The PDK used here is IHP SG13G2 with a modified .lib file: the timing, capacitance and power values were changed, while the .lef, .gds and wire RC files are unchanged. All results below are for the modified .lib, and differ from what the original PDK gives.

===== src/rtl/instruction_fetch_pkg.sv =====
// Shared opcodes, field positions and helpers for the fetch unit.
package instruction_fetch_pkg;

  localparam logic [3:0] OP_NOP  = 4'h0;
  localparam logic [3:0] OP_JMP  = 4'h1;
  localparam logic [3:0] OP_CALL = 4'h2;
  localparam logic [3:0] OP_RET  = 4'h3;

  localparam int INSN_OP_HI = 27;
  localparam int INSN_A_HI  = 23;
  localparam int INSN_A_LO  = 16;
  localparam int RAS_DEPTH  = 8;

  typedef enum logic [1:0] {
    F_SEQ,
    F_JMP,
    F_CALL,
    F_RET
  } flow_t;

  function automatic flow_t decode_flow(
    input logic [3:0] op
  );
    flow_t f;
    f = F_SEQ;
    unique case (op)
      OP_JMP:  f = F_JMP;
      OP_CALL: f = F_CALL;
      OP_RET:  f = F_RET;
      default: f = F_SEQ;
    endcase
    return f;
  endfunction

endpackage


===== src/rtl/return_stack.sv =====
// Hardware return-address LIFO for CALL/RET.
// Pointer ranges 0..DEPTH; storage is unreset.
module return_stack #(
  parameter int W     = 16,
  parameter int DEPTH = 8
) (
  input  logic         clk,
  input  logic         rst_n,
  input  logic         push,
  input  logic         pop,
  input  logic [W-1:0] din,
  output logic [W-1:0] top,
  output logic         full,
  output logic         empty
);

  localparam int PW = $clog2(DEPTH) + 1;

  logic [PW-1:0] ptr;
  logic [W-1:0]  mem [DEPTH];
  logic [PW-2:0] widx;
  logic [PW-2:0] ridx;

  assign widx  = ptr[PW-2:0];
  assign ridx  = ptr[PW-2:0] - 1'b1;
  assign full  = (ptr == PW'(DEPTH));
  assign empty = (ptr == '0);
  assign top   = mem[ridx];

  always_ff @(posedge clk or negedge rst_n) begin
    if (!rst_n) begin
      ptr <= '0;
    end else if (push && !full) begin
      ptr <= ptr + 1'b1;
    end else if (pop && !empty) begin
      ptr <= ptr - 1'b1;
    end
  end

  always_ff @(posedge clk) begin
    if (push && !full) begin
      mem[widx] <= din;
    end
  end

endmodule


===== src/rtl/instruction_fetch.sv =====
// Fetch stage: PC, ROM addressing, output register and
// local resolution of JMP/CALL/RET with a return stack.
module instruction_fetch
  import instruction_fetch_pkg::*;
#(
  parameter int ADDR_W      = 16,
  parameter int INSN_W      = 28,
  parameter int STACK_DEPTH = RAS_DEPTH
) (
  input  logic              Clock,
  input  logic              Reset,
  output logic [ADDR_W-1:0] oAddress,
  input  logic [INSN_W-1:0] iInstruction,
  input  logic              iStall,
  input  logic              iBranchTaken,
  input  logic [ADDR_W-1:0] iBranchTarget,
  output logic [INSN_W-1:0] oInstruction,
  output logic [ADDR_W-1:0] oPC,
  output logic              oValid,
  output logic              oStackOverflow,
  output logic              oStackUnderflow
);

  localparam logic [INSN_W-1:0] NOP_WORD =
    {OP_NOP, {(INSN_W-4){1'b0}}};

  logic [ADDR_W-1:0] pc_q, pc_n;
  logic [INSN_W-1:0] ins_q, ins_n;
  logic [ADDR_W-1:0] opc_q, opc_n;
  logic              val_q, val_n;
  logic              ovf_q, ovf_n;
  logic              unf_q, unf_n;

  logic              push, pop;
  logic              full, empty;
  logic [ADDR_W-1:0] top;
  logic [ADDR_W-1:0] pc_inc;
  logic [ADDR_W-1:0] tgt_a;
  flow_t             flow;

  assign pc_inc = pc_q + 1'b1;
  assign tgt_a  = ADDR_W'(iInstruction[INSN_A_HI:INSN_A_LO]);
  assign flow   = decode_flow(
    iInstruction[INSN_OP_HI -: 4]);

  return_stack #(
    .W     (ADDR_W),
    .DEPTH (STACK_DEPTH)
  ) u_ras (
    .clk   (Clock),
    .rst_n (Reset),
    .push  (push),
    .pop   (pop),
    .din   (pc_inc),
    .top   (top),
    .full  (full),
    .empty (empty)
  );

  // Branch and stall may coincide, so this is a priority chain.
  always_comb begin
    pc_n  = pc_q;
    ins_n = ins_q;
    opc_n = opc_q;
    val_n = val_q;
    ovf_n = ovf_q;
    unf_n = unf_q;
    push  = 1'b0;
    pop   = 1'b0;
    priority case (1'b1)
      iBranchTaken: begin
        pc_n  = iBranchTarget;
        val_n = 1'b0;
        ins_n = NOP_WORD;
      end
      iStall: begin
      end
      (flow == F_JMP): begin
        pc_n  = tgt_a;
        val_n = 1'b0;
        opc_n = pc_q;
      end
      (flow == F_CALL): begin
        pc_n  = tgt_a;
        val_n = 1'b0;
        push  = !full;
        if (full) ovf_n = 1'b1;
      end
      (flow == F_RET): begin
        val_n = 1'b0;
        pop   = !empty;
        if (empty) begin
          pc_n  = pc_inc;
          unf_n = 1'b1;
        end else begin
          pc_n  = top;
        end
      end
      default: begin
        ins_n = iInstruction;
        opc_n = pc_q;
        val_n = 1'b1;
        pc_n  = pc_inc;
      end
    endcase
  end

  always_ff @(posedge Clock or negedge Reset) begin
    if (!Reset) begin
      pc_q  <= '0;
      ins_q <= NOP_WORD;
      opc_q <= '0;
      val_q <= 1'b0;
      ovf_q <= 1'b0;
      unf_q <= 1'b0;
    end else begin
      pc_q  <= pc_n;
      ins_q <= ins_n;
      opc_q <= opc_n;
      val_q <= val_n;
      ovf_q <= ovf_n;
      unf_q <= unf_n;
    end
  end

  assign oAddress        = pc_q;
  assign oInstruction    = ins_q;
  assign oPC             = opc_q;
  assign oValid          = val_q;
  assign oStackOverflow  = ovf_q;
  assign oStackUnderflow = unf_q;

endmodule


===== config.mk =====
export PLATFORM = ihp-sg13g2
export DESIGN_NAME = instruction_fetch
export DESIGN_NICKNAME = d
export VERILOG_FILES = /design/src/rtl/instruction_fetch_pkg.sv /design/src/rtl/return_stack.sv /design/src/rtl/instruction_fetch.sv
export SDC_FILE = /design/constraint.sdc
export NUM_CORES = 1
export LEC_CHECK = 0
export ABC_AREA = 1
export ABC_CLOCK_PERIOD_IN_PS = 2800
export BUFFER_PORTS_ARGS = -buffer_cell sg13g2_buf_4
export CAP_MARGIN = 40
export CORE_UTILIZATION = 64
export CTS_BUF_LIST = sg13g2_buf_4 sg13g2_buf_8
export CTS_CLUSTER_DIAMETER = 30
export DETAILED_ROUTE_END_ITERATION = 8
export LIB_FILES = /design/modified/sg13g2_stdcell_typ_1p20V_25C.lib
export PLACE_DENSITY_LB_ADDON = 0.12
export RECOVER_POWER = 25
export SYNTH_ARGS = -nofsm -noshare
export SYNTH_HDL_FRONTEND = slang
export SYNTH_HIERARCHICAL = 1
export SYNTH_SLANG_ARGS = --single-unit

===== constraint.sdc =====
create_clock -name Clock -period 2.8 [get_ports Clock]
set_clock_uncertainty 0.15 [all_clocks]
set_input_delay 0.14 -clock Clock [delete_from_list [all_inputs] [get_ports Clock]]
set_output_delay 0.14 -clock Clock [all_outputs]
set_load 0.01 [all_outputs]

===== ihp-sg13g2_excerpts/config.mk =====
# Some lines of ihp-sg13g2/config.mk
# A value set with ?= is a default, which the design's own settings replace.
export DONT_USE_CELLS += \
sg13g2_lgcp_1 \
sg13g2_sighold \
sg13g2_slgcp_1 \
sg13g2_dfrbp_2
export IO_PLACER_V ?= Metal2
export IO_PLACER_H ?= Metal3
export CORE_MARGIN ?= 17.5
export PLACE_DENSITY ?= 0.65
export MIN_ROUTING_LAYER    ?= Metal2
export MAX_ROUTING_LAYER    ?= Metal5

===== ihp-sg13g2_excerpts/tech.lef =====
# Some lines of ihp-sg13g2/lef/sg13g2_tech.lef
LAYER Metal1
  TYPE ROUTING ;
  DIRECTION HORIZONTAL ;
  PITCH 0.42 ;
  WIDTH 0.16 ;
END Metal1
LAYER Metal2
  TYPE ROUTING ;
  DIRECTION VERTICAL ;
  PITCH 0.48 ;
  WIDTH 0.20 ;
END Metal2
LAYER Metal3
  TYPE ROUTING ;
  DIRECTION HORIZONTAL ;
  PITCH 0.42 ;
  WIDTH 0.20 ;
END Metal3
LAYER Metal4
  TYPE ROUTING ;
  DIRECTION VERTICAL ;
  PITCH 0.48 ;
  WIDTH 0.20 ;
END Metal4
LAYER Metal5
  TYPE ROUTING ;
  DIRECTION HORIZONTAL ;
  PITCH 0.42 ;
  WIDTH 0.20 ;
END Metal5
# Some lines of ihp-sg13g2/lef/sg13g2_stdcell.lef
SITE CoreSite
  CLASS CORE ;
  SIZE 0.48 BY 3.78 ;
END CoreSite

===== ihp-sg13g2_excerpts/setRC.tcl =====
# Some lines of ihp-sg13g2/setRC.tcl
# Resistance in kohm and capacitance in pF, per um of wire. Final timing uses extracted values instead.
set_layer_rc -layer Metal2 -resistance 2.53519E-03 -capacitance 1.69121E-04
set_layer_rc -layer Metal3 -resistance 1.54329E-03 -capacitance 1.82832E-04
set_layer_rc -layer Metal4 -resistance 6.31424E-04 -capacitance 1.66454E-04
set_layer_rc -layer Metal5 -resistance 6.84051E-04 -capacitance 8.57431E-05
set_wire_rc -signal -resistance 2.07259E-03 -capacitance 1.73072E-04
set_wire_rc -clock -resistance 2.48603E-03 -capacitance 1.44812E-04

===== ihp-sg13g2_excerpts/modified/cells.lib =====
/* modified .lib (not the original values) */
/* An excerpt, not the whole library; the values are the modified ones that the flow read. It holds,
   for a selection of cell families, the type with the most instances after synthesis (run 1). It
   also covers part of the worst setup path after layout (run 1). Some of that path's arcs have
   their delay table, with only the index points near the path's slews and loads. Of an arc's
   conditions, only those that set its delay on the path are kept. The other tables are samples, cut
   to their first index points. Other cells, attributes and tables are omitted. */
/* /design/modified/sg13g2_stdcell_typ_1p20V_25C.lib (modified) */
library (sg13g2_stdcell_typ_1p20V_25C) {
  delay_model : table_lookup;
  capacitive_load_unit (1,pf);
  leakage_power_unit : "1pW";
  time_unit : "1ns";
  voltage_unit : "1V";
  input_threshold_pct_fall : 50;
  input_threshold_pct_rise : 50;
  nom_voltage : 1.2;
  output_threshold_pct_fall : 50;
  output_threshold_pct_rise : 50;
  slew_lower_threshold_pct_fall : 20;
  slew_lower_threshold_pct_rise : 20;
  slew_upper_threshold_pct_fall : 80;
  slew_upper_threshold_pct_rise : 80;
  power_lut_template (POWER_7x7ds1) {
    variable_1 : input_transition_time;
    variable_2 : total_output_net_capacitance;
  }
  lu_table_template (TIMING_DELAY_7x7ds1) {
    variable_1 : input_net_transition;
    variable_2 : total_output_net_capacitance;
  }
  power_lut_template (passive_POWER_7x1ds1) {
    variable_1 : input_transition_time;
  }
  cell (sg13g2_a21oi_1) {
    area : 9.072;
    cell_leakage_power : 116.767;
    pin (Y) {
      direction : "output";
      function : "!((A1*A2)+B1)";
      max_capacitance : 0.3;
      timing () {
        related_pin : "A1";
        timing_sense : negative_unate;
        timing_type : combinational;
        cell_rise (TIMING_DELAY_7x7ds1) {
          index_1 ("0.0186, 0.0966, 0.174");
          index_2 ("0.001, 0.0234");
          values ( \
            "0.0408119, 0.155472", \
            "0.0632036, 0.183711", \
            "0.0754608, 0.207453" \
          );
        }
      }
    }
    pin (A1) {
      direction : "input";
      capacitance : 0.00283308;
    }
    pin (A2) {
      direction : "input";
      capacitance : 0.00286652;
    }
    pin (B1) {
      direction : "input";
      capacitance : 0.00270559;
    }
  }
  cell (sg13g2_and2_1) {
    area : 9.072;
    cell_leakage_power : 187.15;
    pin (X) {
      direction : "output";
      function : "(A*B)";
      max_capacitance : 0.3;
      timing () {
        related_pin : "A";
        timing_sense : positive_unate;
        timing_type : combinational;
        cell_rise (TIMING_DELAY_7x7ds1) {
          index_1 ("0.0186, 0.0966");
          index_2 ("0.001, 0.0234");
          values ( \
            "0.052375, 0.106715", \
            "0.0778049, 0.132914" \
          );
        }
      }
    }
    pin (A) {
      direction : "input";
      capacitance : 0.0029748;
    }
    pin (B) {
      direction : "input";
      capacitance : 0.00296726;
    }
  }
  cell (sg13g2_buf_1) {
    area : 7.2576;
    cell_leakage_power : 84.9441;
    pin (X) {
      direction : "output";
      function : "A";
      max_capacitance : 0.3;
      timing () {
        related_pin : "A";
        timing_sense : positive_unate;
        timing_type : combinational;
        cell_rise (TIMING_DELAY_7x7ds1) {
          index_1 ("0.0966, 0.174, 0.3294, 0.6408");
          index_2 ("0.001, 0.0234, 0.039, 0.0648");
          values ( \
            "0.0813148, 0.146243, 0.189017, 0.259396", \
            "0.101712, 0.167363, 0.210056, 0.280553", \
            "0.13025, 0.19865, 0.241262, 0.311441", \
            "0.168615, 0.244028, 0.286275, 0.356364" \
          );
        }
      }
    }
    pin (A) {
      direction : "input";
      capacitance : 0.00287451;
    }
  }
  cell (sg13g2_dfrbpq_1) {
    area : 48.9888;
    cell_leakage_power : 336.941;
    pin (Q) {
      direction : "output";
      function : "IQ";
      max_capacitance : 0.3;
      timing () {
        related_pin : "CLK";
        timing_sense : non_unate;
        timing_type : rising_edge;
        cell_fall (TIMING_DELAY_7x7ds1) {
          index_1 ("0.0186, 0.0966");
          index_2 ("0.001, 0.0234");
          values ( \
            "0.177428, 0.240486", \
            "0.220678, 0.283881" \
          );
        }
      }
    }
    pin (CLK) {
      direction : "input";
      capacitance : 0.0026035;
      internal_power () {
        rise_power (passive_POWER_7x1ds1) {
          index_1 ("0.0186, 0.0966");
          values ( \
            "0.0215413, 0.020788" \
          );
        }
      }
    }
    pin (D) {
      direction : "input";
      capacitance : 0.00133444;
    }
    pin (RESET_B) {
      direction : "input";
      capacitance : 0.00478146;
    }
    ff (IQ,IQN) {
      clear : "RESET_B'";
      clocked_on : "CLK";
      next_state : "D";
    }
  }
  cell (sg13g2_inv_1) {
    area : 5.4432;
    cell_leakage_power : 73.7137;
    pin (Y) {
      direction : "output";
      function : "!(A)";
      max_capacitance : 0.3;
      timing () {
        related_pin : "A";
        timing_sense : negative_unate;
        timing_type : combinational;
        cell_rise (TIMING_DELAY_7x7ds1) {
          index_1 ("0.0186, 0.0966");
          index_2 ("0.001, 0.0234, 0.039");
          values ( \
            "0.0168631, 0.0696155, 0.105072", \
            "0.0326634, 0.104451, 0.14132" \
          );
        }
      }
    }
    pin (A) {
      direction : "input";
      capacitance : 0.0026954;
    }
  }
  cell (sg13g2_mux2_1) {
    area : 18.144;
    cell_leakage_power : 177.364;
    pin (X) {
      direction : "output";
      function : "(!S*A0)+(S*A1)";
      max_capacitance : 0.3;
      timing () {
        related_pin : "S";
        timing_sense : negative_unate;
        timing_type : combinational;
        when : "(A0 * !A1)";
        cell_fall (TIMING_DELAY_7x7ds1) {
          index_1 ("0.0186, 0.0966");
          index_2 ("0.001, 0.0234, 0.039");
          values ( \
            "0.113658, 0.167841, 0.197465", \
            "0.141033, 0.195158, 0.224882" \
          );
        }
      }
    }
    pin (A0) {
      direction : "input";
      capacitance : 0.00241908;
    }
    pin (A1) {
      direction : "input";
      capacitance : 0.00250961;
    }
    pin (S) {
      direction : "input";
      capacitance : 0.00439377;
    }
  }
  cell (sg13g2_nand2_1) {
    area : 7.2576;
    cell_leakage_power : 67.4338;
    pin (Y) {
      direction : "output";
      function : "!(A*B)";
      max_capacitance : 0.3;
      internal_power () {
        related_pin : "B";
        rise_power (POWER_7x7ds1) {
          index_1 ("0.0186, 0.0966");
          index_2 ("0.001, 0.0234");
          values ( \
            "0.00354858, 0.00381698", \
            "0.00327106, 0.00356933" \
          );
        }
      }
    }
    pin (A) {
      direction : "input";
      capacitance : 0.00242418;
    }
    pin (B) {
      direction : "input";
      capacitance : 0.00250162;
    }
  }
  cell (sg13g2_nand2b_2) {
    area : 14.5152;
    pin (Y) {
      direction : "output";
      function : "!(!A_N*B)";
      max_capacitance : 0.6;
      timing () {
        related_pin : "B";
        timing_sense : negative_unate;
        timing_type : combinational;
        cell_fall (TIMING_DELAY_7x7ds1) {
          index_1 ("0.0186, 0.0966, 0.174");
          index_2 ("0.001, 0.0468");
          values ( \
            "0.0219972, 0.103277", \
            "0.0388387, 0.136301", \
            "0.0481947, 0.165004" \
          );
        }
      }
    }
    pin (A_N) {
      direction : "input";
      capacitance : 0.00184773;
    }
    pin (B) {
      direction : "input";
      capacitance : 0.00471715;
    }
  }
  cell (sg13g2_nor2_1) {
    area : 7.2576;
    cell_leakage_power : 73.8019;
    pin (Y) {
      direction : "output";
      function : "!(A+B)";
      max_capacitance : 0.3;
    }
    pin (A) {
      direction : "input";
      capacitance : 0.00276702;
    }
    pin (B) {
      direction : "input";
      capacitance : 0.00265634;
    }
  }
  cell (sg13g2_nor2_2) {
    area : 10.8864;
    pin (Y) {
      direction : "output";
      function : "!(A+B)";
      max_capacitance : 0.3;
      timing () {
        related_pin : "A";
        timing_sense : negative_unate;
        timing_type : combinational;
        cell_rise (TIMING_DELAY_7x7ds1) {
          index_1 ("0.0186, 0.0966");
          index_2 ("0.0234, 0.039, 0.0648");
          values ( \
            "0.104079, 0.148529, 0.221716", \
            "0.13416, 0.17939, 0.252992" \
          );
        }
      }
    }
    pin (A) {
      direction : "input";
      capacitance : 0.00528102;
    }
    pin (B) {
      direction : "input";
      capacitance : 0.00509993;
    }
  }
  cell (sg13g2_o21ai_1) {
    area : 9.072;
    cell_leakage_power : 165.898;
    pin (Y) {
      direction : "output";
      function : "!((A1+A2)*B1)";
      max_capacitance : 0.3;
      timing () {
        related_pin : "A1";
        timing_sense : negative_unate;
        timing_type : combinational;
        cell_rise (TIMING_DELAY_7x7ds1) {
          index_1 ("0.0186, 0.0966, 0.174");
          index_2 ("0.001, 0.0234");
          values ( \
            "0.0614942, 0.205737", \
            "0.0877204, 0.235549", \
            "0.104773, 0.261064" \
          );
        }
      }
      internal_power () {
        related_pin : "B1";
        rise_power (POWER_7x7ds1) {
          index_1 ("0.0186, 0.0966, 0.174");
          index_2 ("0.001, 0.0234");
          values ( \
            "0.00300348, 0.00391429", \
            "0.00273149, 0.00349569", \
            "0.00299445, 0.00323915" \
          );
        }
      }
    }
    pin (A1) {
      direction : "input";
      capacitance : 0.00424815;
    }
    pin (A2) {
      direction : "input";
      capacitance : 0.00420916;
    }
    pin (B1) {
      direction : "input";
      capacitance : 0.00404413;
    }
  }
  cell (sg13g2_or2_1) {
    area : 9.072;
    cell_leakage_power : 116.044;
    pin (X) {
      direction : "output";
      function : "(A+B)";
      max_capacitance : 0.3;
      timing () {
        related_pin : "A";
        timing_sense : positive_unate;
        timing_type : combinational;
        cell_rise (TIMING_DELAY_7x7ds1) {
          index_1 ("0.0186, 0.0966, 0.174");
          index_2 ("0.001, 0.0234, 0.039");
          values ( \
            "0.0496027, 0.10766, 0.145881", \
            "0.0823068, 0.140825, 0.179092", \
            "0.103397, 0.16268, 0.200912" \
          );
        }
      }
    }
    pin (A) {
      direction : "input";
      capacitance : 0.00249344;
    }
    pin (B) {
      direction : "input";
      capacitance : 0.00232009;
    }
  }
  cell (sg13g2_tiehi) {
    area : 7.2576;
    cell_leakage_power : 41.2269;
    pin (L_HI) {
      direction : "output";
      function : "1";
    }
  }
  cell (sg13g2_xnor2_1) {
    area : 14.5152;
    cell_leakage_power : 183.081;
    pin (Y) {
      direction : "output";
      function : "!(A^B)";
      max_capacitance : 0.3;
      timing () {
        related_pin : "B";
        timing_sense : non_unate;
        timing_type : combinational;
        cell_rise (TIMING_DELAY_7x7ds1) {
          index_1 ("0.174, 0.3294, 0.6408");
          index_2 ("0.039, 0.0648");
          values ( \
            "0.38621, 0.554306", \
            "0.463533, 0.636359", \
            "0.592462, 0.788262" \
          );
        }
      }
    }
    pin (A) {
      direction : "input";
      capacitance : 0.00657749;
    }
    pin (B) {
      direction : "input";
      capacitance : 0.00595332;
    }
  }
}

# results with the modified .lib
After elaboration in Yosys (flattened, before gate mapping)

Memories as Yosys holds them, arrays and structs flattened.
Index checks and enable logic that the tools add are counted.
Widths: inputs -> output; s select.

Word-level logic and storage cells: 72
Memories kept: 1
Register bits after elaboration: 67
Memory bits (writable): 128
Output and inout port bits: 63
Bits of input ports: 48

Equality and inequality tests: 13
Bitwise operators: 4
Muxes and demuxes: 33
Reduce and logical (&&, ||, !) cells: 10
$add $sub $neg: 4

Memories:

| memory    | depth | width | rd ports | clocked after Yosys merged registers in | wr ports | line               | RTL |
|---|---|---|---|---|---|---|---|
| u_ras.mem | 8     | 16    | 1        | 0                                       | 1        | return_stack.sv:20 | `logic [W-1:0] mem [DEPTH];` |

Operator list:

| cell                  | count |
|---|---|
| $mux 16               | 9 |
| $mux 28               | 5 |
| $add 16x1->16 const B | 1 |
| $mux 1                | 16 |
| $ne 2x2->1 const B    | 5 |
| $eq 4x2->1 const B    | 2 |
| $mux 4                | 2 |
| $reduce_and 4->1      | 2 |
| $pmux 2 s3            | 1 |
| $reduce_and 6->1      | 1 |
| $reduce_and 5->1      | 1 |
| $add 4x1->4 const B   | 1 |
| $eq 2x2->1 const B    | 2 |
| $eq 4x1->1 const B    | 1 |
| $eq 4x4->1 const B    | 1 |
| $logic_not 4->1       | 1 |
| $not 1->1             | 4 |
| $sub 4x1->4 const B   | 1 |
| $sub 3x1->3 const B   | 1 |
| $eq 2x1->1 const B    | 1 |
| $logic_and 1x1->1     | 2 |
| $logic_not 1->1       | 2 |
| $ne 2x1->1 const B    | 1 |
| $reduce_bool 2->1     | 1 |

Logic depth before layout (Yosys ltp)

Gate-level depths: netlist (run 1).

Depth after elaboration: 11
Gate-level depth with buffers: 14
Mapped depth without buffers: 13

Modules after synthesis

The synthesis (run 1) kept the hierarchy.

By module, submodules not included:

| module            | cells each | times used | seq. area each (µm²) | area an instance (µm²) |
|---|---|---|---|---|
| return_stack      | 732        | 1          | 6,466.5              | 11,503.3 |
| instruction_fetch | 380        | 1          | 3,086.3              | 5,751.4 |

Worst setup path before layout (run 1)

Ideal clock, no wire load.

Path kind: register to register
Start point: register pc_q[0] (netlist: oAddress[0])
End point: memory u_ras.mem[7][14]
Buffers on the path: 0
Stages on the path, launching flop included: 13
Clock period less this slack: 1.536 ns
Data arrival time: 1.240 ns
Library setup time: 0.146 ns
Path slack: 1.264 ns
Data required time: 2.504 ns
Cells stage by stage: dfrbpq_1 nand3_1 nor3_2 nand4_1 nor2_2 nand4_1 nor2_2 nand2_2 inv_1 nand2_2 nand2_1 inv_1 o21ai_1

Longest elaborated chain between the ends: 1

Ends and longest elaborated chain:

| what                   | line                     | RTL |
|---|---|---|
| from (decl)            | instruction_fetch.sv:27  | `logic [ADDR_W-1:0] pc_q, pc_n;` |
| from (signal assigned) | instruction_fetch.sv:117 | `pc_q <= pc_n;` |
| $add 16x1->16          | instruction_fetch.sv:41  | `assign pc_inc = pc_q + 1'b1;` |
| via pc_inc[14]         | instruction_fetch.sv:37  | `logic [ADDR_W-1:0] pc_inc;` |
| to (decl)              | return_stack.sv:20       |  |

The timed path passes the listed nets, and every way through them passes these cells.

Final worst setup path (run 1)

Start point: register u_ras.ptr[0]
End point: register pc_q[14] (netlist: oAddress[14])

Longest elaborated chain between the ends: 8
Elaborated cells on any way between the ends: 9
Those cells by class: add/sub: 1; mux: 6; reduce/logical: 1; memory: 1

Ends and longest elaborated chain:

| what                   | line                    | RTL |
|---|---|---|
| from (decl)            | return_stack.sv:19      | `logic [PW-1:0] ptr;` |
| from (signal assigned) | return_stack.sv:34      | `ptr <= ptr + 1'b1;` |
| from (signal assigned) | return_stack.sv:36      | `ptr <= ptr - 1'b1;` |
| $sub 3x1->3            | return_stack.sv:25      | `assign ridx = ptr[PW-2:0] - 1'b1;` |
| $mem_v2 8x16           | --                      |  |
| via top[14]            | instruction_fetch.sv:36 | `logic [ADDR_W-1:0] top;` |
| $mux 16                | instruction_fetch.sv:92 | `if (empty) begin` |
| $mux 16 (5 in a row)   | instruction_fetch.sv:70 | `priority case (1'b1)` |

The timed path passes the listed nets, and every way through them passes these cells. The select of a mux whose other input is x is not followed.
A chain may end at the register's enable or synchronous reset.

The excerpt's cells in the synthesized netlist (run 1)

Cells by type:

| cell                          | count | total area (µm²) |
|---|---|---|
| nand2_1                       | 391   | 2,837.7 |
| dfrbpq_1                      | 195   | 9,552.8 |
| o21ai_1                       | 148   | 1,342.7 |
| inv_1                         | 94    | 511.7 |
| buf_1                         | 30    | 217.7 |
| mux2_1                        | 21    | 381.0 |
| nor2_1                        | 12    | 87.1 |
| xnor2_1                       | 10    | 145.2 |
| a21oi_1                       | 9     | 81.6 |
| and2_1                        | 5     | 45.4 |
| nor2_2                        | 4     | 43.5 |
| nand2b_2                      | 3     | 43.5 |
| or2_1                         | 2     | 18.1 |
| tiehi                         | 1     | 7.3 |
| types not in the excerpt (18) | 187   | 1,939.4 |
| total                         | 1,112 | 17,254.7 |

Cell delays on the worst setup path of the routed design (run 1)

With extracted wires. A load is pins plus wire; the timer also models wire resistance, so a delay can differ from the table's value at that load.

Path kind: register to register
Launch clock arrival: 0.3189 ns

Arcs:

| cell          | timing arc | edges      | wire delay to the input (ns) | input transition (ns) | load (pF) | cell delay (ns) | output arrival (ns) |
|---|---|---|---|---|---|---|---|
| dfrbpq_1      | CLK->Q     | rise->fall | 0.0000                       | 0.0243                | 0.0205    | 0.2354          | 0.5543 |
| nor2_2        | A->Y       | fall->rise | 0.0001                       | 0.0810                | 0.0382    | 0.1706          | 0.7250 |
| buf_1         | A->X       | rise->rise | 0.0007                       | 0.1693                | 0.0423    | 0.2175          | 0.9432 |
| xnor2_1       | B->Y       | rise->rise | 0.0006                       | 0.1742                | 0.0558    | 0.4941          | 1.4379 |
| buf_1         | A->X       | rise->rise | 0.0010                       | 0.5388                | 0.0170    | 0.2081          | 1.6470 |
| mux2_1        | S->X       | rise->fall | 0.0002                       | 0.0844                | 0.0068    | 0.1508          | 1.7979 |
| o21ai_1       | A1->Y      | fall->rise | 0.0001                       | 0.0395                | 0.0025    | 0.0784          | 1.8764 |
| nand2b_2      | A_N->Y     | rise->rise | 0.0000                       | 0.0635                | 0.0060    | 0.0785          | 1.9549 |
| nand2b_2      | B->Y       | rise->fall | 0.0001                       | 0.0252                | 0.0055    | 0.0316          | 1.9866 |
| dlygate4sd3_1 | A->X       | fall->fall | 0.0001                       | 0.0262                | 0.0048    | 0.3688          | 2.3555 |

Data arrival time: 2.3555 ns
Data required time: 2.8390 ns
Path slack: 0.4835 ns

# results with the modified .lib
==> flow_metrics.tcl, run 1 <==
set metrics [dict create \
    p_per_area_nw_per_um2 622 \
    clockBufferDepth 3 \
    cp-start-kind "flop" \
    area_delta_synth_final_pct 25.2 \
    diodes 0 \
    drv_slew 0 \
    hold_path_class "input port to flop" \
    grtUsageTotal_pct 13.7 \
    cts_resized 0 \
    dr.first_iter.drc_count 616 \
    yosys.area_share.xor_xnor_pct 0.925 \
    layout_common_cells "391 x nand2_1, 195 x dfrbpq_1, 148 x o21ai_1" \
    h-tree-depth 5 \
    rows 43 \
    syn_area_per_cell_um2 15.5 \
    grt_pass1_vias 8703 \
    cp_cell_sequence "nor2_2 > buf_1 > xnor2_1 > buf_1 > mux2_1 > o21ai_1 > nand2b_2 > nand2b_2 > dlygate4sd3_1" \
    worst-endpoint-required_ns 2.84 \
    dpl.hpwl_mm 28.2 \
    drc 0 \
    dr.pass1.iters 5 \
    seq_power_share_pct 62.0 \
    post-place-ws_ns 0.796 \
    crit_slowest_cell "xnor2_1" \
    tns_ns 0 \
    power.switching_mw 1.78 \
    setup_viol 0 \
    tightest_slew_ns 0.539 \
    setup_ws_ns 0.484 \
    synth-seq-area-share_pct 55.4 \
    rsz0062_at_grt "false" \
    violations "max-fanout violations" \
    slew_headroom_pct 78.5 \
    ant_nets 0 \
    synth-simple-area-share_pct 25.7 \
    p_int_mw 11.7 \
    synth_compound_gate_area_share_pct 9.11 \
    ys_types 32 \
    p_clk_share_pct 25.1 \
    vdd.ir_drop.worst_mv 7.69 \
    wire_per_inst_um 27.4 \
    cts_tree "built" \
    drive_above_1_share_pct 8.67 \
    period_minus_slack_ns 2.32 \
    synth_comb_area_leader "simple AND/OR/NAND/NOR gates" \
    io_buffers 110 \
    clk_pin_slew_ns 0.03 \
    synthCells 1112 \
    yosys.area.top_type "dfrbpq_1" \
    pwr-share-comb_pct 12.9 \
    core-area_um2 26600 \
    die_y_um 199 \
    clockRootBuffer "buf_8" \
    cp_max_fo 8 \
    finalWeightedCongestion 0.466 \
    synth_top_area_share_pct 55.4 \
    setup.worst_path.end_class "flop" \
    mostFrequentLayoutCell "nand2_1" \
    antenna_found_initial 1 \
    dieArea_um2 39700 \
    fmax_mhz 432 \
    fill_cells 1062 \
    vias 8942 \
    fin_crit_sh_pct 82.7 \
    io_pins 111 \
    start_util_pct 64.9 \
    seqCellArea_um2 9550 \
    taps 0 \
    hold_violations 0 \
    clkLatencyLatePin_ns 0.33 \
    crit_type "flop to flop" \
    p_leak_nw 349 \
    yosys_warnings 4 \
    grt_start_max_net_pins 17 \
    muxShareOfSynthArea_pct 2.32 \
    fanout_violations 1 \
    drv_cap 0 \
    hold_ws_ns 0.0166 \
    max_stage_delay_ns 0.49 \
    chipWidth_um 199 \
    synth_area_um2 17300 \
    arrival_ns 2.36 \
    postCtsSetupBuffers 0 \
    totalWireLength_mm 40.5 \
    multiInputGateArea_um2 6560 \
    ys_ff_latch 195 \
    routed-wl-metal3_mm 17.2 \
    clock-sinks 195 \
    final_nets 1524 \
    overflow 0 \
    viasPerCell 6.05 \
    status "complete, but fails checks" \
    swShare_pct 13.2 \
    cts_made_buffers 49 \
    wl_metal4_mm 2.40 \
    wl_metal2_mm 20.8 \
    grt_pass1_wl_mm 62.2 \
    netlist_top_cells_area "dfrbpq_1 55%, nand2_1 16%, o21ai_1 7.8%" \
]
-- critical path: cells and delay by family, from the launching register on --
kind,cells,cell delay [ns]
buffers and inverters,3,0.80
multiplexers,1,0.15
XOR/XNOR,1,0.49
AO/OA/AOI/OAI,1,0.08
AND/OR/NAND/NOR,3,0.28
flip-flops,1,0.24
-- through the flow --
step / instances / total power [mW] / cell area, um2 / util [%]
global placement: 1380 / 10.0 / 19800 / 74.6
CTS: 1476 / 13.4 / 21700 / 81.7
floorplan: 1239 / 9.42 / 18200 / -
global route: 1477 / 13.7 / 21600 / 81.2
finish: 1477 / 13.4 / 21600 / 81.2
detailed placement: 1380 / 10.0 / 19800 / 74.6
-- metal layers --
metal	global-route usage, %	share of wire (%)	up-vias
Metal1	-	-	4366
Metal2	34.5	51	4197
Metal3	20.6	43	371
Metal4	1.48	5.9	8
Metal5	0	0.099	-
-- Yosys cell counts (all sizes together) --
cell type	number
xnor2	10
o21ai	148
nor2b	3
a22oi	6
a21oi	9
tiehi	1
nand2	398
a21o	3
inv	96
and2	5
a221oi	3
nor2	16
buf	62
or2	2
nand2b	14
nand3	77
nand4	39
nor3	2
dfrbpq	195
mux2	22
xor2	1
-- sequential cells by signal, indices dropped and copies added (netlist names) --
name             cells
oInstruction        28
oStackUnderflow      1
oPC                 16
oAddress            16
oValid               1
oStackOverflow       1
u_ras/ptr            4
u_ras/mem          128
-- power groups by stage --
stage / clock, mW / sequential [mW] / combinational, mW
6_report: 3.38 / 8.34 / 1.73
5_1_grt: 3.49 / 8.36 / 1.85
4_1_cts: 3.36 / 8.34 / 1.74
3_5_place_dp: 0 / 8.40 / 1.65
3_3_place_gp: 0 / 8.39 / 1.63
2_1_floorplan: 0 / 8.37 / 1.05
-- final timing paths --
path | slack, ns | depth (start not counted) | start | to
setup / recovery | 0.48 | 9 | u_ras/ptr[0] | oAddress[14]
hold / removal | 0.02 | 5 | iBranchTarget[3] | oAddress[3]
setup reg to reg | 0.48 | 9 | u_ras/ptr[0] | oAddress[14]
hold reg to reg | 0.14 | 2 | u_ras/mem[1][0] | u_ras/mem[1][0]
max in group asynchronous | 1.37 | 5 | Reset | oAddress[2]
min in group asynchronous | 0.37 | 2 | Reset | oInstruction[25]
-- cells by family after synthesis --
kind of cell | count (synthesis)
AND/OR/NAND/NOR | 556
flip-flops | 195
AO/OA/AOI/OAI | 169
buffers and inverters | 158
multiplexers | 22
XOR/XNOR | 11
other | 1
-- timing repair --
| action | in CTS | in global routing |
|---|---|---|
| endpoints found under the hold margin | 46 | 1 |
| setup endpoints to repair | 0 | 0 |
| hold buffers | 44 | 1 |
-- cell type report --
class | instances | area share [%]
clock buffers | 49 | 5.35
clock inverters | 3 | 0.0756
inverters | 96 | 2.45
multi-input cells | 758 | 30.4
flip-flops and latches | 195 | 44.2
tie cells | 128 | 4.30
repair buffers | 248 | 13.2
No activity file was read; power rests on OpenSTA's default activity.
==> inputs of run 2 (changes only) <==
Settings changed: ABC_CLOCK_PERIOD_IN_PS 2800 to 1900, CORE_UTILIZATION 64 to 54.
Clock period 2.8 ns to 1.9 ns, I/O delays scaled along.
# results with the modified .lib
==> run 2 against run 1 <==
Against the previous run:
- the flow still finishes with violations (max-fanout violations)
- sequential share of layout area down 0.44 points
- clock power up 46%
- first-iteration DRC count fell by 32%
- highest routed layer unchanged
==> flow_metrics.tcl, run 2 (same netlist as run 1, synthesis figures left out) <==
set metrics [dict create \
    status "complete, but fails checks" \
    violations "max-fanout violations" \
    seqCellArea_um2 9550 \
    cts_tree "built" \
    p_per_area_nw_per_um2 907 \
    io_pins 111 \
    cts_made_buffers 49 \
    drv_slew 0 \
    drv_cap 0 \
    fin_crit_sh_pct 91.4 \
    dr.pass1.iters 4 \
    multiInputGateArea_um2 6570 \
    grt_pass1_vias 8515 \
    wl_metal2_mm 20.4 \
    p_int_mw 17.3 \
    layout_common_cells "391 x nand2_1, 194 x dfrbpq_1, 148 x o21ai_1" \
    start_util_pct 55.7 \
    antenna_found_initial 0 \
    fanout_violations 1 \
    grt_start_max_net_pins 17 \
    grt_pass1_wl_mm 56.5 \
    clk_pin_slew_ns 0.03 \
    die_y_um 214 \
    overflow 0 \
    totalWireLength_mm 36.4 \
    maxUsedRoutingLayer "Metal5" \
    finalWeightedCongestion 0.479 \
    setup_ws_ns 0.163 \
    swShare_pct 12.8 \
    fmax_mhz 576 \
    taps 0 \
    clkLatencyLatePin_ns 0.33 \
    setup.worst_path.end_class "flop" \
    regMostFlops "u_ras/mem" \
    hold_path_class "input port to flop" \
    drc 0 \
    power.switching_mw 2.54 \
    cp_max_fo 6 \
    wire_per_inst_um 24.2 \
    clock-sinks 195 \
    period_minus_slack_ns 1.74 \
    post-place-ws_ns 0.170 \
    dpl.hpwl_mm 27.7 \
    arrival_ns 1.77 \
    chipWidth_um 214 \
    hold_ws_ns 0.0619 \
    area_delta_synth_final_pct 26.5 \
    crit_type "input port to flop" \
    p_leak_nw 527 \
    worst-endpoint-required_ns 1.93 \
    clockRootBuffer "buf_8" \
    final_area_um2 21800 \
    fin_util_pct 70.5 \
    dr.first_iter.drc_count 417 \
    cp-start-kind "input port" \
    routed-wl-metal3_mm 14.6 \
    ant_nets 0 \
    hold_violations 0 \
    diodes 0 \
    tns_ns 0 \
    setup_viol 0 \
    tightest_slew_ns 0.327 \
    io_buffers 110 \
    seq_power_share_pct 62.0 \
    p_clk_share_pct 24.9 \
    viasPerCell 5.65 \
    h-tree-depth 5 \
    wl_metal4_mm 1.42 \
    pwr-share-comb_pct 13.1 \
    final_nets 1549 \
    total_power_mw 19.8 \
    drive_above_1_share_pct 9.45 \
    fill_cells 1467 \
    mostFrequentLayoutCell "nand2_1" \
    vdd.ir_drop.worst_mv 16.5 \
    slew_headroom_pct 86.9 \
    vias 8480 \
    placedCellCount 1397 \
    post_dp_cell_area_um2 20000 \
    rows 46 \
    dieArea_um2 45700 \
    core-area_um2 31000 \
    finalNonFillerCells 1502 \
    clockBufferDepth 3 \
    largest_reg_flops 128 \
    grtUsageTotal_pct 10.7 \
]
-- run 2: changes by cell type in the layout (fill, tap and decap cells not counted) --
cell | before | now
buf_1 | 113 | 130
buf_2 | 0 | 6
buf_4 | 60 | 66
dfrbpq_1 | 195 | 194
dfrbpq_2 | 0 | 1
dlygate4sd2_1 | 30 | 20
dlygate4sd3_1 | 45 | 51
nor2_1 | 12 | 11
nor2_2 | 4 | 5
-- run 2: layout make-up --
cell class                 count  area share [%]
sequential                   195            43.8
clock inverter                 3          0.0748
timing repair buffer         273            14.1
clock buffer                  49            5.29
multi-input combinational    758            30.1
inverter                      96            2.43
tie                          128            4.26
-- run 2: repair_timing --
action                     CTS  global route
gates resized for setup      0             2
hold endpoints to repair    52             0
hold buffers                51             0
setup endpoints to repair    0             8
setup buffers                0             2
-- run 2: critical path: stages --
cell           delay [ns]
dlygate4sd3_1        0.36
buf_4                0.09
inv_1                0.04
nand3_1              0.06
nand3_1              0.15
buf_1                0.15
nor2_2               0.16
inv_1                0.14
o21ai_1              0.12
dlygate4sd3_1        0.40
-- run 2: final timing paths --
check / slack, ns / to / cells after the start / start
hold / removal: 0.06 / u_ras/ptr[1] / 7 / iBranchTaken
setup reg to reg: 0.19 / u_ras/mem[0][15] / 10 / oAddress[4]
max in group asynchronous: 0.71 / oPC[5] / 4 / Reset
hold reg to reg: 0.14 / u_ras/mem[1][1] / 2 / u_ras/mem[1][1]
min in group asynchronous: 0.35 / oPC[12] / 2 / Reset
setup / recovery: 0.16 / oInstruction[22] / 10 / iInstruction[27]
-- run 2: power groups by stage --
| stage | registers [mW] | clock network [mW] | logic, mW |
|---|---|---|---|
| after CTS | 12.3 | 4.97 | 2.69 |
| after floorplan | 12.3 | 0 | 1.55 |
| after global placement | 12.3 | 0 | 2.53 |
| after detailed placement | 12.4 | 0 | 2.56 |
| after global routing | 12.3 | 5.14 | 2.81 |
| final | 12.3 | 4.93 | 2.60 |
-- run 2: layer usage --
layer	vias up	global-route usage, %
Metal5	-	0
Metal4	2	0.0677
Metal3	259	15.8
Metal2	3799	28.1
Metal1	4420	-
==> inputs of run 3 (changes only) <==
Settings changed: PLACE_DENSITY from default to 0.8, PLACE_DENSITY_LB_ADDON 0.12 to default.
# results with the modified .lib
==> run 3 against run 2 <==
Against the previous run:
- the flow still finishes with violations (max-fanout violations)
- global-route usage is 1.1 points higher
- clock-buffer cell count unchanged
- worst hold slack gained 0.010 ns
- sequential share of layout area hardly changed
- combinational power about the same
- sequential cell count did not move
- via count grew 5.0%
- register-to-register slack lost 0.05 ns
- power grew 0.35%
- critical endpoint is now u_ras/mem[6][14]
- highest routed layer unchanged
==> flow_metrics.tcl, run 3 (same netlist as run 1, synthesis figures left out) <==
set metrics [dict create \
    status "complete, but fails checks" \
    violations "max-fanout violations" \
    period_minus_slack_ns 1.76 \
    largest_reg_flops 128 \
    hold_path_class "input port to flop" \
    taps 0 \
    clockRootBuffer "buf_8" \
    crit_buf_inv 3 \
    p_clk_share_pct 25.0 \
    core-area_um2 31000 \
    grt_start_max_net_pins 17 \
    seq_power_share_pct 61.8 \
    h-tree-depth 5 \
    area_delta_synth_final_pct 26.6 \
    crit_family "simple AND/OR/NAND/NOR gates" \
    dr.pass1.iters 4 \
    vias 8902 \
    grtUsageTotal_pct 11.8 \
    setup.worst_path.end_class "flop" \
    cts_tree "built" \
    cp-start-kind "flop" \
    fill_cells 1365 \
    cp_max_fo 5 \
    grt_pass1_vias 8634 \
    fmax_mhz 569 \
    chipWidth_um 214 \
    finalWeightedCongestion 0.476 \
    max_stage_delay_ns 0.25 \
    post-place-ws_ns 0.131 \
    maxUsedRoutingLayer "Metal5" \
    regMostFlops "u_ras/mem" \
    drive_above_1_share_pct 10.1 \
    ant_nets 0 \
    diodes 0 \
    finalNonFillerCells 1509 \
    p_int_mw 17.2 \
    power.switching_mw 2.63 \
    die_y_um 214 \
    crit_type "flop to flop" \
    p_leak_nw 540 \
    vdd.ir_drop.worst_mv 28.0 \
    clock-sinks 195 \
    wire_per_inst_um 26.8 \
    viasPerCell 5.90 \
    clkLatencyLatePin_ns 0.33 \
    dpl.hpwl_mm 28.4 \
    start_util_pct 55.7 \
    arrival_ns 1.77 \
    hold_violations 0 \
    dr.first_iter.drc_count 551 \
    mostFrequentLayoutCell "nand2_1" \
    crit_slowest_cell "dfrbpq_1" \
    grt_pass1_wl_mm 61.6 \
    wl_metal2_mm 22.1 \
    swShare_pct 13.2 \
    rows 46 \
    worst_path_most_repeated_cell "inv_1" \
    io_buffers 110 \
    slew_headroom_pct 82.9 \
    placedCellCount 1401 \
    setup_ws_ns 0.142 \
    worst-endpoint-required_ns 1.92 \
    totalWireLength_mm 40.5 \
    drv_slew 0 \
    setup_viol 0 \
    clk_pin_slew_ns 0.04 \
    drv_cap 0 \
    antenna_found_initial 1 \
    cts_made_buffers 49 \
    fin_util_pct 70.5 \
    cp_cell_sequence "inv_1 > nor3_2 > nand4_1 > nor2_2 > nand4_1 > nor2_2 > nand2_2 > inv_1 > nand2_2 > nand2_1 > inv_1 > o21ai_1" \
    tightest_slew_ns 0.429 \
    p_per_area_nw_per_um2 909 \
    final_nets 1556 \
    pwr-share-comb_pct 13.2 \
    wl_metal4_mm 2.89 \
    dieArea_um2 45700 \
    io_pins 111 \
    fin_crit_sh_pct 92.5 \
    layout_common_cells "391 x nand2_1, 194 x dfrbpq_1, 148 x o21ai_1" \
    clockBufferDepth 3 \
    drc 0 \
    routed-wl-metal3_mm 15.4 \
    fanout_violations 1 \
    overflow 0 \
]
==> run 3: changes by cell type in the layout (fill, tap and decap cells not counted), sizes merged <==
cell / before / now
buf: 251 / 270
dlygate4sd3: 51 / 49
dlygate4sd2: 20 / 10
==> run 3: per-stage QoR <==
stage               hold slack (ns)  instance area (um2)  total power [mW]  TNS (ns)
finish                       0.0720                21800              19.9         0
global route                 0.0550                21800              20.3    -0.154
floorplan                    0.0424                18200              13.9         0
detailed placement            0.113                20100              14.9         0
CTS                          0.0363                22000              19.9         0
global placement              0.108                20100              14.9         0
==> run 3: what timing repair did <==
action / CTS / global route
endpoints found under the setup margin: 0 / 21
setup buffers: 0 / 7
endpoints found under the hold margin: 51 / 0
gates resized for setup: 0 / 3
hold buffers: 49 / 0
==> run 3: worst paths after layout <==
path,depth (start not counted),startpoint,end,slack (ns)
setup / recovery,12,oAddress[4],u_ras/mem[6][14],0.14
hold / removal,5,iBranchTaken,oStackOverflow,0.07
setup reg to reg,12,oAddress[4],u_ras/mem[6][14],0.14
hold reg to reg,2,u_ras/mem[3][15],u_ras/mem[3][15],0.14
max in group asynchronous,5,Reset,u_ras/ptr[0],0.69
min in group asynchronous,2,Reset,oInstruction[14],0.33
==> run 3: metal layers <==
metal   track usage [%]  vias to the layer above
Metal1                -                     4435
Metal2             31.6                     4131
Metal3             16.2                      329
Metal4             1.27                        7
Metal5                0                        -
==> run 3: power groups by stage <==
stage	logic, mW	registers (mW)	clock network [mW]
3_3_place_gp	2.51	12.3	0
6_report	2.62	12.3	4.97
2_1_floorplan	1.55	12.3	0
3_5_place_dp	2.54	12.4	0
4_1_cts	2.68	12.3	4.94
5_1_grt	2.81	12.3	5.16
==> run 3: final cells by class <==
type / count / area, um2 / share of cell area [%]
clock buffers: 49 / 1160 / 5.29
clock inverters: 3 / 16.3 / 0.0748
inverters: 96 / 532 / 2.43
multi-input cells: 758 / 6570 / 30.1
flip-flops and latches: 195 / 9550 / 43.7
tie cells: 128 / 929 / 4.25
repair buffers: 280 / 3090 / 14.1
==> run 3: worst min-delay path, delay by kind of cell <==
| family | cells | cell delay (ns) |
|---|---|---|
| and+or+nand+nor | 3 | 0.18 |
| buffers and inverters | 2 | 0.22 |
